## src/rtl/qtree_cfg_loader.sv

```systemverilog
// qtree_cfg_loader: bulk table-update initiator for the quadtree lookup engine.
// Turns stream-write and constant-fill commands into a control write sequence
// (one word per strobe), drains the lookup pipeline, then pulses done_o.
// Optional feature macro: QTREE_CFG_LOADER_LOOKUP_HOLD_EN adds lookup_hold_o,
// a registered stall request covering the whole table update.
module qtree_cfg_loader #(
  parameter int MM_ADDR_WIDTH = 16,
  parameter int MM_DATA_WIDTH = 32,
  parameter int LEN_WIDTH     = 16,
  parameter int DRAIN_CYCLES  = 8
) (
  input  logic                     clk_i,
  input  logic                     rst_i,
  input  logic                     cmd_valid_i,
  output logic                     cmd_ready_o,
  input  logic [1:0]               cmd_op_i,
  input  logic [MM_ADDR_WIDTH-1:0] cmd_addr_i,
  input  logic [LEN_WIDTH-1:0]     cmd_len_i,
  input  logic [MM_DATA_WIDTH-1:0] cmd_fill_i,
  input  logic                     wr_valid_i,
  input  logic [MM_DATA_WIDTH-1:0] wr_data_i,
  output logic                     wr_ready_o,
  output logic [MM_ADDR_WIDTH-1:0] mm_ctrl_addr_o,
  output logic [MM_DATA_WIDTH-1:0] mm_ctrl_data_o,
  output logic                     mm_ctrl_write_o,
  output logic                     busy_o,
  output logic                     done_o,
  output logic                     err_o
`ifdef QTREE_CFG_LOADER_LOOKUP_HOLD_EN
  ,
  output logic                     lookup_hold_o
`endif
);

  localparam int SUM_WIDTH = ((MM_ADDR_WIDTH > LEN_WIDTH) ? MM_ADDR_WIDTH : LEN_WIDTH) + 1;
  localparam int CNT_WIDTH = (DRAIN_CYCLES > 1) ? $clog2(DRAIN_CYCLES + 1) : 1;

  localparam logic [2:0] ST_IDLE   = 3'd0;
  localparam logic [2:0] ST_STREAM = 3'd1;
  localparam logic [2:0] ST_FILL   = 3'd2;
  localparam logic [2:0] ST_DRAIN  = 3'd3;
  localparam logic [2:0] ST_DONE   = 3'd4;

  logic [2:0]               state_q;
  logic [2:0]               state_d;
  logic [MM_ADDR_WIDTH-1:0] addr_q;
  logic [LEN_WIDTH-1:0]     rem_q;
  logic [MM_DATA_WIDTH-1:0] fill_q;
  logic                     err_flag_q;
  logic [CNT_WIDTH-1:0]     drain_q;

  logic                     cmd_accept;
  logic                     beat_accept;
  logic [SUM_WIDTH-1:0]     span_end;
  logic [MM_ADDR_WIDTH-1:0] last_addr;
  logic                     range_over;
  logic                     msb_cross;
  logic                     cmd_err;

  // The ready outputs are registered copies of the state, so they double as
  // the state qualifiers for the handshakes.
  assign cmd_accept  = cmd_valid_i && cmd_ready_o;
  assign beat_accept = wr_valid_i && wr_ready_o;

  // Range check of the incoming command: overrun of the address space, or
  // first and last word on different sides of the level/match split.
  always_comb begin
    span_end   = SUM_WIDTH'(cmd_addr_i) + SUM_WIDTH'(cmd_len_i);
    last_addr  = cmd_addr_i + MM_ADDR_WIDTH'(cmd_len_i) - MM_ADDR_WIDTH'(1);
    range_over = span_end > (SUM_WIDTH'(1) << MM_ADDR_WIDTH);
    msb_cross  = (cmd_len_i != '0) &&
                 (cmd_addr_i[MM_ADDR_WIDTH-1] != last_addr[MM_ADDR_WIDTH-1]);
    cmd_err    = cmd_op_i[1] || range_over || msb_cross;
  end

  // Next-state logic of the command sequencer.
  always_comb begin
    state_d = state_q;
    case (state_q)
      ST_IDLE: begin
        if (cmd_accept) begin
          if (cmd_len_i == '0 || cmd_op_i[1]) begin
            state_d = ST_DRAIN;
          end else if (cmd_op_i[0]) begin
            state_d = ST_FILL;
          end else begin
            state_d = ST_STREAM;
          end
        end
      end
      ST_STREAM: begin
        if (beat_accept && rem_q == LEN_WIDTH'(1)) begin
          state_d = ST_DRAIN;
        end
      end
      ST_FILL: begin
        if (rem_q == LEN_WIDTH'(1)) begin
          state_d = ST_DRAIN;
        end
      end
      ST_DRAIN: begin
        if (drain_q == '0) begin
          state_d = ST_DONE;
        end
      end
      ST_DONE: state_d = ST_IDLE;
      default: state_d = ST_IDLE;
    endcase
  end

  // State, command context, write port and status registers.
  always_ff @(posedge clk_i or negedge rst_i) begin
    if (!rst_i) begin
      state_q         <= ST_IDLE;
      addr_q          <= '0;
      rem_q           <= '0;
      fill_q          <= '0;
      err_flag_q      <= 1'b0;
      drain_q         <= '0;
      cmd_ready_o     <= 1'b0;
      wr_ready_o      <= 1'b0;
      mm_ctrl_addr_o  <= '0;
      mm_ctrl_data_o  <= '0;
      mm_ctrl_write_o <= 1'b0;
      busy_o          <= 1'b0;
      done_o          <= 1'b0;
      err_o           <= 1'b0;
    end else begin
      state_q         <= state_d;
      mm_ctrl_write_o <= 1'b0;
      // Ready returns the cycle after done_o, the same cycle busy_o drops.
      cmd_ready_o     <= (state_d == ST_IDLE) && (state_q != ST_DONE);
      wr_ready_o      <= (state_d == ST_STREAM);
      busy_o          <= (state_d != ST_IDLE) || (state_q == ST_DONE);
      done_o          <= (state_q == ST_DONE);
      err_o           <= (state_q == ST_DONE) && err_flag_q;

      case (state_q)
        ST_IDLE: begin
          if (cmd_accept) begin
            addr_q     <= cmd_addr_i;
            rem_q      <= cmd_len_i;
            fill_q     <= cmd_fill_i;
            err_flag_q <= cmd_err;
          end
        end
        ST_STREAM: begin
          if (beat_accept) begin
            mm_ctrl_addr_o  <= addr_q;
            mm_ctrl_data_o  <= wr_data_i;
            mm_ctrl_write_o <= 1'b1;
            addr_q          <= addr_q + MM_ADDR_WIDTH'(1);
            rem_q           <= rem_q - LEN_WIDTH'(1);
          end
        end
        ST_FILL: begin
          mm_ctrl_addr_o  <= addr_q;
          mm_ctrl_data_o  <= fill_q;
          mm_ctrl_write_o <= 1'b1;
          addr_q          <= addr_q + MM_ADDR_WIDTH'(1);
          rem_q           <= rem_q - LEN_WIDTH'(1);
        end
        default: ;
      endcase

      if (state_d == ST_DRAIN && state_q != ST_DRAIN) begin
        drain_q <= CNT_WIDTH'(DRAIN_CYCLES - 1);
      end else if (state_q == ST_DRAIN && drain_q != '0) begin
        drain_q <= drain_q - CNT_WIDTH'(1);
      end
    end
  end

`ifdef QTREE_CFG_LOADER_LOOKUP_HOLD_EN
  // Lookup stall request: rises the cycle after accept, falls after done_o.
  always_ff @(posedge clk_i or negedge rst_i) begin
    if (!rst_i) begin
      lookup_hold_o <= 1'b0;
    end else begin
      lookup_hold_o <= (state_d != ST_IDLE) || (state_q == ST_DONE);
    end
  end
`endif

endmodule

```

## config.mk

```make
export PLATFORM = ihp-sg13g2
export DESIGN_NAME = qtree_cfg_loader
export DESIGN_NICKNAME = d
export VERILOG_FILES = /design/src/rtl/qtree_cfg_loader.sv
export SDC_FILE = /design/constraint.sdc
export NUM_CORES = 1
export LEC_CHECK = 0
export ABC_AREA = 1
export CAP_MARGIN = 20
export CORE_MARGIN = 18
export CORE_UTILIZATION = 30
export CTS_CLUSTER_SIZE = 6
export DETAILED_ROUTE_END_ITERATION = 6
export DONT_BUFFER_PORTS = 1
export PLACE_DENSITY = 0.52
export SKIP_CTS_REPAIR_TIMING = 1
export SLEW_MARGIN = 25
export SYNTH_ARGS = -nofsm -noshare
export SYNTH_HDL_FRONTEND = slang
export SYNTH_SLANG_ARGS = --single-unit
```

## constraint.sdc

```tcl
create_clock -name clk_i -period 2 [get_ports clk_i]
set_clock_uncertainty 0.2 [all_clocks]
set_input_delay 0.3 -clock clk_i [delete_from_list [all_inputs] [get_ports clk_i]]
set_output_delay 0.3 -clock clk_i [all_outputs]
set_load 0.05 [all_outputs]
```

==> flow_summary.ini, run 1 <==
[synth]
yosysTopAreaCellShare_pct = 50.5
synthesis.nets = 952
ys_seq_area_share_pct = 50.5
ys_types = 30
yosysTopAreaCell = dfrbpq_1
netlist_area_um2 = 12200
synth.avg_cell_area_um2 = 14.4
synth_seq_cells = 126
syn_inst = 850
synth_ff_type = dfrbpq_1
synthTopCellsByArea = dfrbpq_1 (50%), a21oi_1 (8.5%), nor2_1 (7.9%)
yosys_warnings = 1

[floorplanning]
ioPinCount = 156
taps = 0
dieArea_um2 = 56600
row_count = 53
coreArea_um2 = 40400
fp.dieW_um = 238
die_h_um = 238
start_util_pct = 30.3

[critical_path]
crit_type = flop to flop
rrSetupSlack_ns = 0.10
cpPeakStageDelay_ns = 0.17
path_cells = nand2_1 > nor2_1 > inv_1 > nor2_2 > nand2_2 > nor3_2 > inv_2 > nor2_2 > nand2_2 > nor2b_2 > inv_1 > nor2_2 > nand2_2 > nor3_2 > nand2_1 > xnor2_1 > nand2_1 > o21ai_1 > a21oi_1
r2r-end = addr_q[15]$_DFFE_PN0P_
r2r_start = addr_q[1]$_DFFE_PN0P_
crit_path_end_kind = flop
cp_slowest_cell = dfrbpq_1
worstPathRequired_ns = 2.05
worstPathArrival_ns = 1.95
path_max_fanout = 3
startpoint_type = flop
reg2reg_depth = 19

[finish]
fill_cells = 2542
fin_area_um2 = 15900
final_cell_mix = nor2_1 (131), dfrbpq_1 (124), a21oi_1 (115)
drive_above_1_share_pct = 11.7
instances_no_fill = 1065
area_growth_pct = 29.9
nets = 1167
final_common_cell = nor2_1
antennaDiodeCount = 0
utilization_pct = 39.3

[timing]
finalHoldViolations = 109
finalCriticalPeriod_ns = 1.90
fin_crit_sh_pct = 94.8
tightest_slew_ns = 0.536
slew_viol_final = 0
hold_slack_ns = -0.136
relSlewSlack_pct = 78.6
setup_violations = 0
rsz0062_at_grt = false
max_freq_ghz = 0.527
fanout_violations = 2
worst_slack_ns = 0.104

[place]
dp_hpwl_um = 19800
place_inst = 904
dp_slack_ns = -0.0877
portBuffers = 0
place_congestion = 0.529
dpl_cell_area_um2 = 12600

[routing]
routed_via_density = 5.72
wirelength_um = 27400
ant_nets = 0
drc = 0
firstDrtPassIters = 6
wl_per_cell_um = 25.7
drt_iter0_markers = 304
vias = 6093

[global_route]
overflow = 0
grtUsageTotal_pct = 6.03
antenna_found_initial = 0
grt_first_pass_wirelength_um = 39600
grt_start_max_net_pins = 127
grt_pass1_vias = 5852

[pwr]
p_per_area_nw_per_um2 = 775
peakVddDrop_mv = 13.9
leakagePower_nw = 1640

[cts]
root_buffer = buf_8
clock_latency_ns = 0.38
cts.sinks = 126
cts_tree = built
clk_pin_slew_ns = 0.02
htreeDepth = 5
cts_max_path_buffers = 3
numCtsBuffers = 49

[status]
violations = hold timing, fanout limit
status = complete, but fails checks

[flow_run]
cap_violations = 0

[worst_hold_path]
hp-class = primary input to async pin
per-stage QoR:
stage | setup TNS (ns) | hold WS [ns] | power, mW
3_5_place_dp | -0.0877 | 0.0684 | 8.87
2_1_floorplan | 0 | 0.0546 | 7.93
5_1_grt | 0 | 0.00353 | 13.0
4_1_cts | 0 | -0.186 | 12.2
6_report | 0 | -0.136 | 12.3
3_3_place_gp | -0.0829 | 0.0709 | 8.85
cell families after synthesis:
logic type | Yosys count | share of synthesized area [%]
AO/OA/AOI/OAI | 220 | 16.8
XOR/XNOR | 16 | 1.90
buffers and inverters | 143 | 7.03
flip-flops | 126 | 50.5
multiplexers | 3 | 0.445
AND/OR/NAND/NOR | 342 | 23.4
per-layer routing:
layer / GRT usage (%) / routed length (µm)
Metal2: 14.0 / 14300
Metal3: 10.4 / 12700
Metal4: 0 / 413
Metal5: 0 / 0
cells in the mapped netlist, types with 3 or more instances:
cell type and count:
nor4_1 6, dfrbpq_1 126, nand2_1 88, a21o_1 8, nor3_1 8, buf_1 33
nor2_2 10, mux2_1 3, nor2b_2 7, xnor2_1 16, nand3_1 21, a22oi_1 12
a21oi_1 115, nand2b_1 10, nor2_1 134, nand4_1 5, o21ai_1 83, inv_1 106
nand2_2 37, nor2b_1 7
power breakdown:
group          switching, mW  internal [mW]
logic                   1.71           1.11
registers               1.18           4.99
clock network          0.963           2.37
area by class of cell:
class	count	area (µm²)	share of cell area, %
sequential	126	6180	38.9
multi-input combinational	581	5230	32.9
timing repair buffer	199	2360	14.8
clock buffer	49	1500	9.47
inverter	108	606	3.81
clock inverter	2	10.9	0.0685
registers in the layout, indices dropped and copies added, names as in the netlist, 3 cells and up:
register	count
addr_q	16
drain_q	4
fill_q	32
mm_ctrl_addr_o	16
mm_ctrl_data_o	32
rem_q	16
state_q	3
critical path: cells and delay by family (launching register included):
kind	cells	cell delay (ns)
compound gates	2	0.11
xor+xnor	1	0.10
buf+inv	3	0.17
flops	1	0.17
simple gates	13	1.03
worst max path at each step:
stage / cells after the start / to / start
3_3_place_gp: 27 / err_flag_q$_DFFE_PN0P_ / cmd_len_i[0]
4_1_cts: 19 / addr_q[15]$_DFFE_PN0P_ / addr_q[0]$_DFFE_PN0P_
6_report: 19 / addr_q[15]$_DFFE_PN0P_ / addr_q[1]$_DFFE_PN0P_
2_1_floorplan: 29 / err_flag_q$_DFFE_PN0P_ / cmd_len_i[0]
5_1_grt: 19 / addr_q[15]$_DFFE_PN0P_ / addr_q[0]$_DFFE_PN0P_
3_5_place_dp: 27 / err_flag_q$_DFFE_PN0P_ / cmd_len_i[0]
Note: power is estimated with default switching activity, not from simulation.
==> inputs of run 2 (changes only) <==
--- a/config.mk
+++ b/config.mk
@@ -15,2 +15,3 @@
 export PLACE_DENSITY = 0.52
+export SETUP_SLACK_MARGIN = 0.5
 export SKIP_CTS_REPAIR_TIMING = 1
==> constraint.sdc (replaced) <==
create_clock -name clk_i -period 2 [get_ports clk_i]
set_clock_uncertainty 0.2 [all_clocks]
set_input_delay 0 -clock clk_i [delete_from_list [all_inputs] [get_ports clk_i]]
set_output_delay 0 -clock clk_i [all_outputs]
set_load 0.05 [all_outputs]
==> run 2 against run 1 <==
The flow still finishes with violations (hold timing, fanout limit). Cell count increased by 8.4%. Cell area increased by 13%. Non-clock buffer count increased by 87. Die area unchanged. Via count increased by 7.9%. Worst setup slack improved by 0.035 ns.
==> flow_summary.ini, run 2 (synthesis results as in run 1) <==
[finish]
top_regs = fill_q (32), mm_ctrl_data_o (32)
antennaDiodeCount = 0
utilization_pct = 44.4
final_cell_mix = dlygate4sd3_1 (168), nor2_1 (117), dfrbpq_1 (116)
final_common_cell = dlygate4sd3_1
fill_cells = 2368
area_growth_pct = 46.6
drive_above_1_share_pct = 20.1
nets = 1254

[routing]
wl_metal4_um = 253
routed_via_density = 5.70
vias = 6574
wirelength_um = 30700
ant_nets = 0
routed-wl-metal3_um = 13200
drt_iter0_markers = 325
firstDrtPassIters = 4
wl_per_cell_um = 26.6
wl_metal2_um = 17200
drc = 0

[timing]
setup_violations = 0
tightest_slew_ns = 0.311
hold_slack_ns = -0.448
fanout_violations = 1
fin_crit_sh_pct = 93.0
worst_slack_ns = 0.139
tns_ns = 0
finalCriticalPeriod_ns = 1.86
relSlewSlack_pct = 87.6
max_freq_ghz = 0.537
finalHoldViolations = 128
rsz0062_at_grt = true
slew_viol_final = 0

[critical_path]
worstPathRequired_ns = 2.04
startpoint_type = flop
crit_type = flop to flop
worstPathArrival_ns = 1.90
path_max_fanout = 3
path_cells = nand2_2 > nor2_2 > inv_2 > nor2_2 > nand2_2 > nor3_2 > inv_2 > nor2_2 > nand2_2 > nor2b_2 > inv_2 > nor2_2 > nand2_2 > nor3_2 > buf_1 > xnor2_1 > a21o_1 > o21ai_1
cp_slowest_cell = dfrbpq_2
cpPeakStageDelay_ns = 0.18
crit_path_end_kind = flop

[cts]
cts_max_path_buffers = 3
cts.sinks = 126
root_buffer = buf_8
cts_tree = built
htreeDepth = 5
clock_latency_ns = 0.37
numCtsBuffers = 49
clk_pin_slew_ns = 0.03

[place]
dp_hpwl_um = 19800
dp_slack_ns = 0.124
place_congestion = 0.527
portBuffers = 0

[global_route]
grt_start_max_net_pins = 127
grtUsageTotal_pct = 6.02
antenna_found_initial = 0
grt_first_pass_wirelength_um = 39300
overflow = 0
grt_pass1_vias = 5639

[pwr]
leakagePower_nw = 1570
p_per_area_nw_per_um2 = 745
peakVddDrop_mv = 7.93

[floorplanning]
dieArea_um2 = 56600
taps = 0
fp.dieW_um = 238
coreArea_um2 = 40400
start_util_pct = 30.3
die_h_um = 238
ioPinCount = 156
row_count = 53

[flow_run]
cap_violations = 0

[worst_hold_path]
hp-class = primary input to async pin

[status]
status = complete, but fails checks
violations = hold timing, fanout limit
run 2: critical path, delay by kind of cell (launching register included):
kind / cells / cell delay, ns
buffers and inverters: 4 / 0.24
AO/OA/AOI/OAI: 2 / 0.17
AND/OR/NAND/NOR: 11 / 0.87
flip-flops: 1 / 0.18
XOR/XNOR: 1 / 0.09
run 2: path summary, 6_finish.rpt:
| path | from | slack (ns) | endpoint | cells past startpoint |
|---|---|---|---|---|
| setup / recovery | addr_q[0]$_DFFE_PN0P_ | 0.14 | addr_q[14]$_DFFE_PN0P_ | 18 |
| hold / removal | rst_i | -0.45 | addr_q[0]$_DFFE_PN0P_ | 0 |
| setup reg to reg | addr_q[0]$_DFFE_PN0P_ | 0.14 | addr_q[14]$_DFFE_PN0P_ | 18 |
| hold reg to reg | drain_q[3]$_DFFE_PN0P_ | 0.07 | drain_q[3]$_DFFE_PN0P_ | 2 |
| max in group asynchronous | rst_i | 1.95 | mm_ctrl_data_o[22]$_DFFE_PN0P_ | 0 |
| min in group clk_i | cmd_len_i[0] | -0.01 | rem_q[0]$_DFFE_PN0P_ | 3 |
run 2: report_power, final:
group          switching [mW]  total [mW]  internal [mW]
logic                    1.95        3.76           1.81
clock network           0.988        3.37           2.38
registers                1.22        6.23           5.00
total                    4.16        13.4           9.19
run 2: layout make-up:
type,count,area (µm²),share of cell area [%]
clock inverters,2,10.9,0.0607
multi-input cells,581,5410,30.2
inverters,108,644,3.59
flip-flops and latches,126,6190,34.5
clock buffers,51,1520,8.47
repair buffers,286,4150,23.2
run 2: per-layer routing:
| layer | vias up | GRT usage, % | share of wire, % |
|---|---|---|---|
| Metal5 | - | 0 | 0 |
| Metal4 | 0 | 0 | 0.82 |
| Metal3 | 76 | 10.3 | 43 |
| Metal2 | 3027 | 14.1 | 56 |
| Metal1 | 3471 | - | - |
run 2: per-stage QoR:
stage                     area [µm²]  total power, mW  std cells
after detailed placement       12400             8.79        871
after CTS                      14000             12.2        924
after global routing           17900             14.0       1154
after floorplan                12300             7.95        850
final                          17900             13.4       1154
after global placement         12400             8.77        871
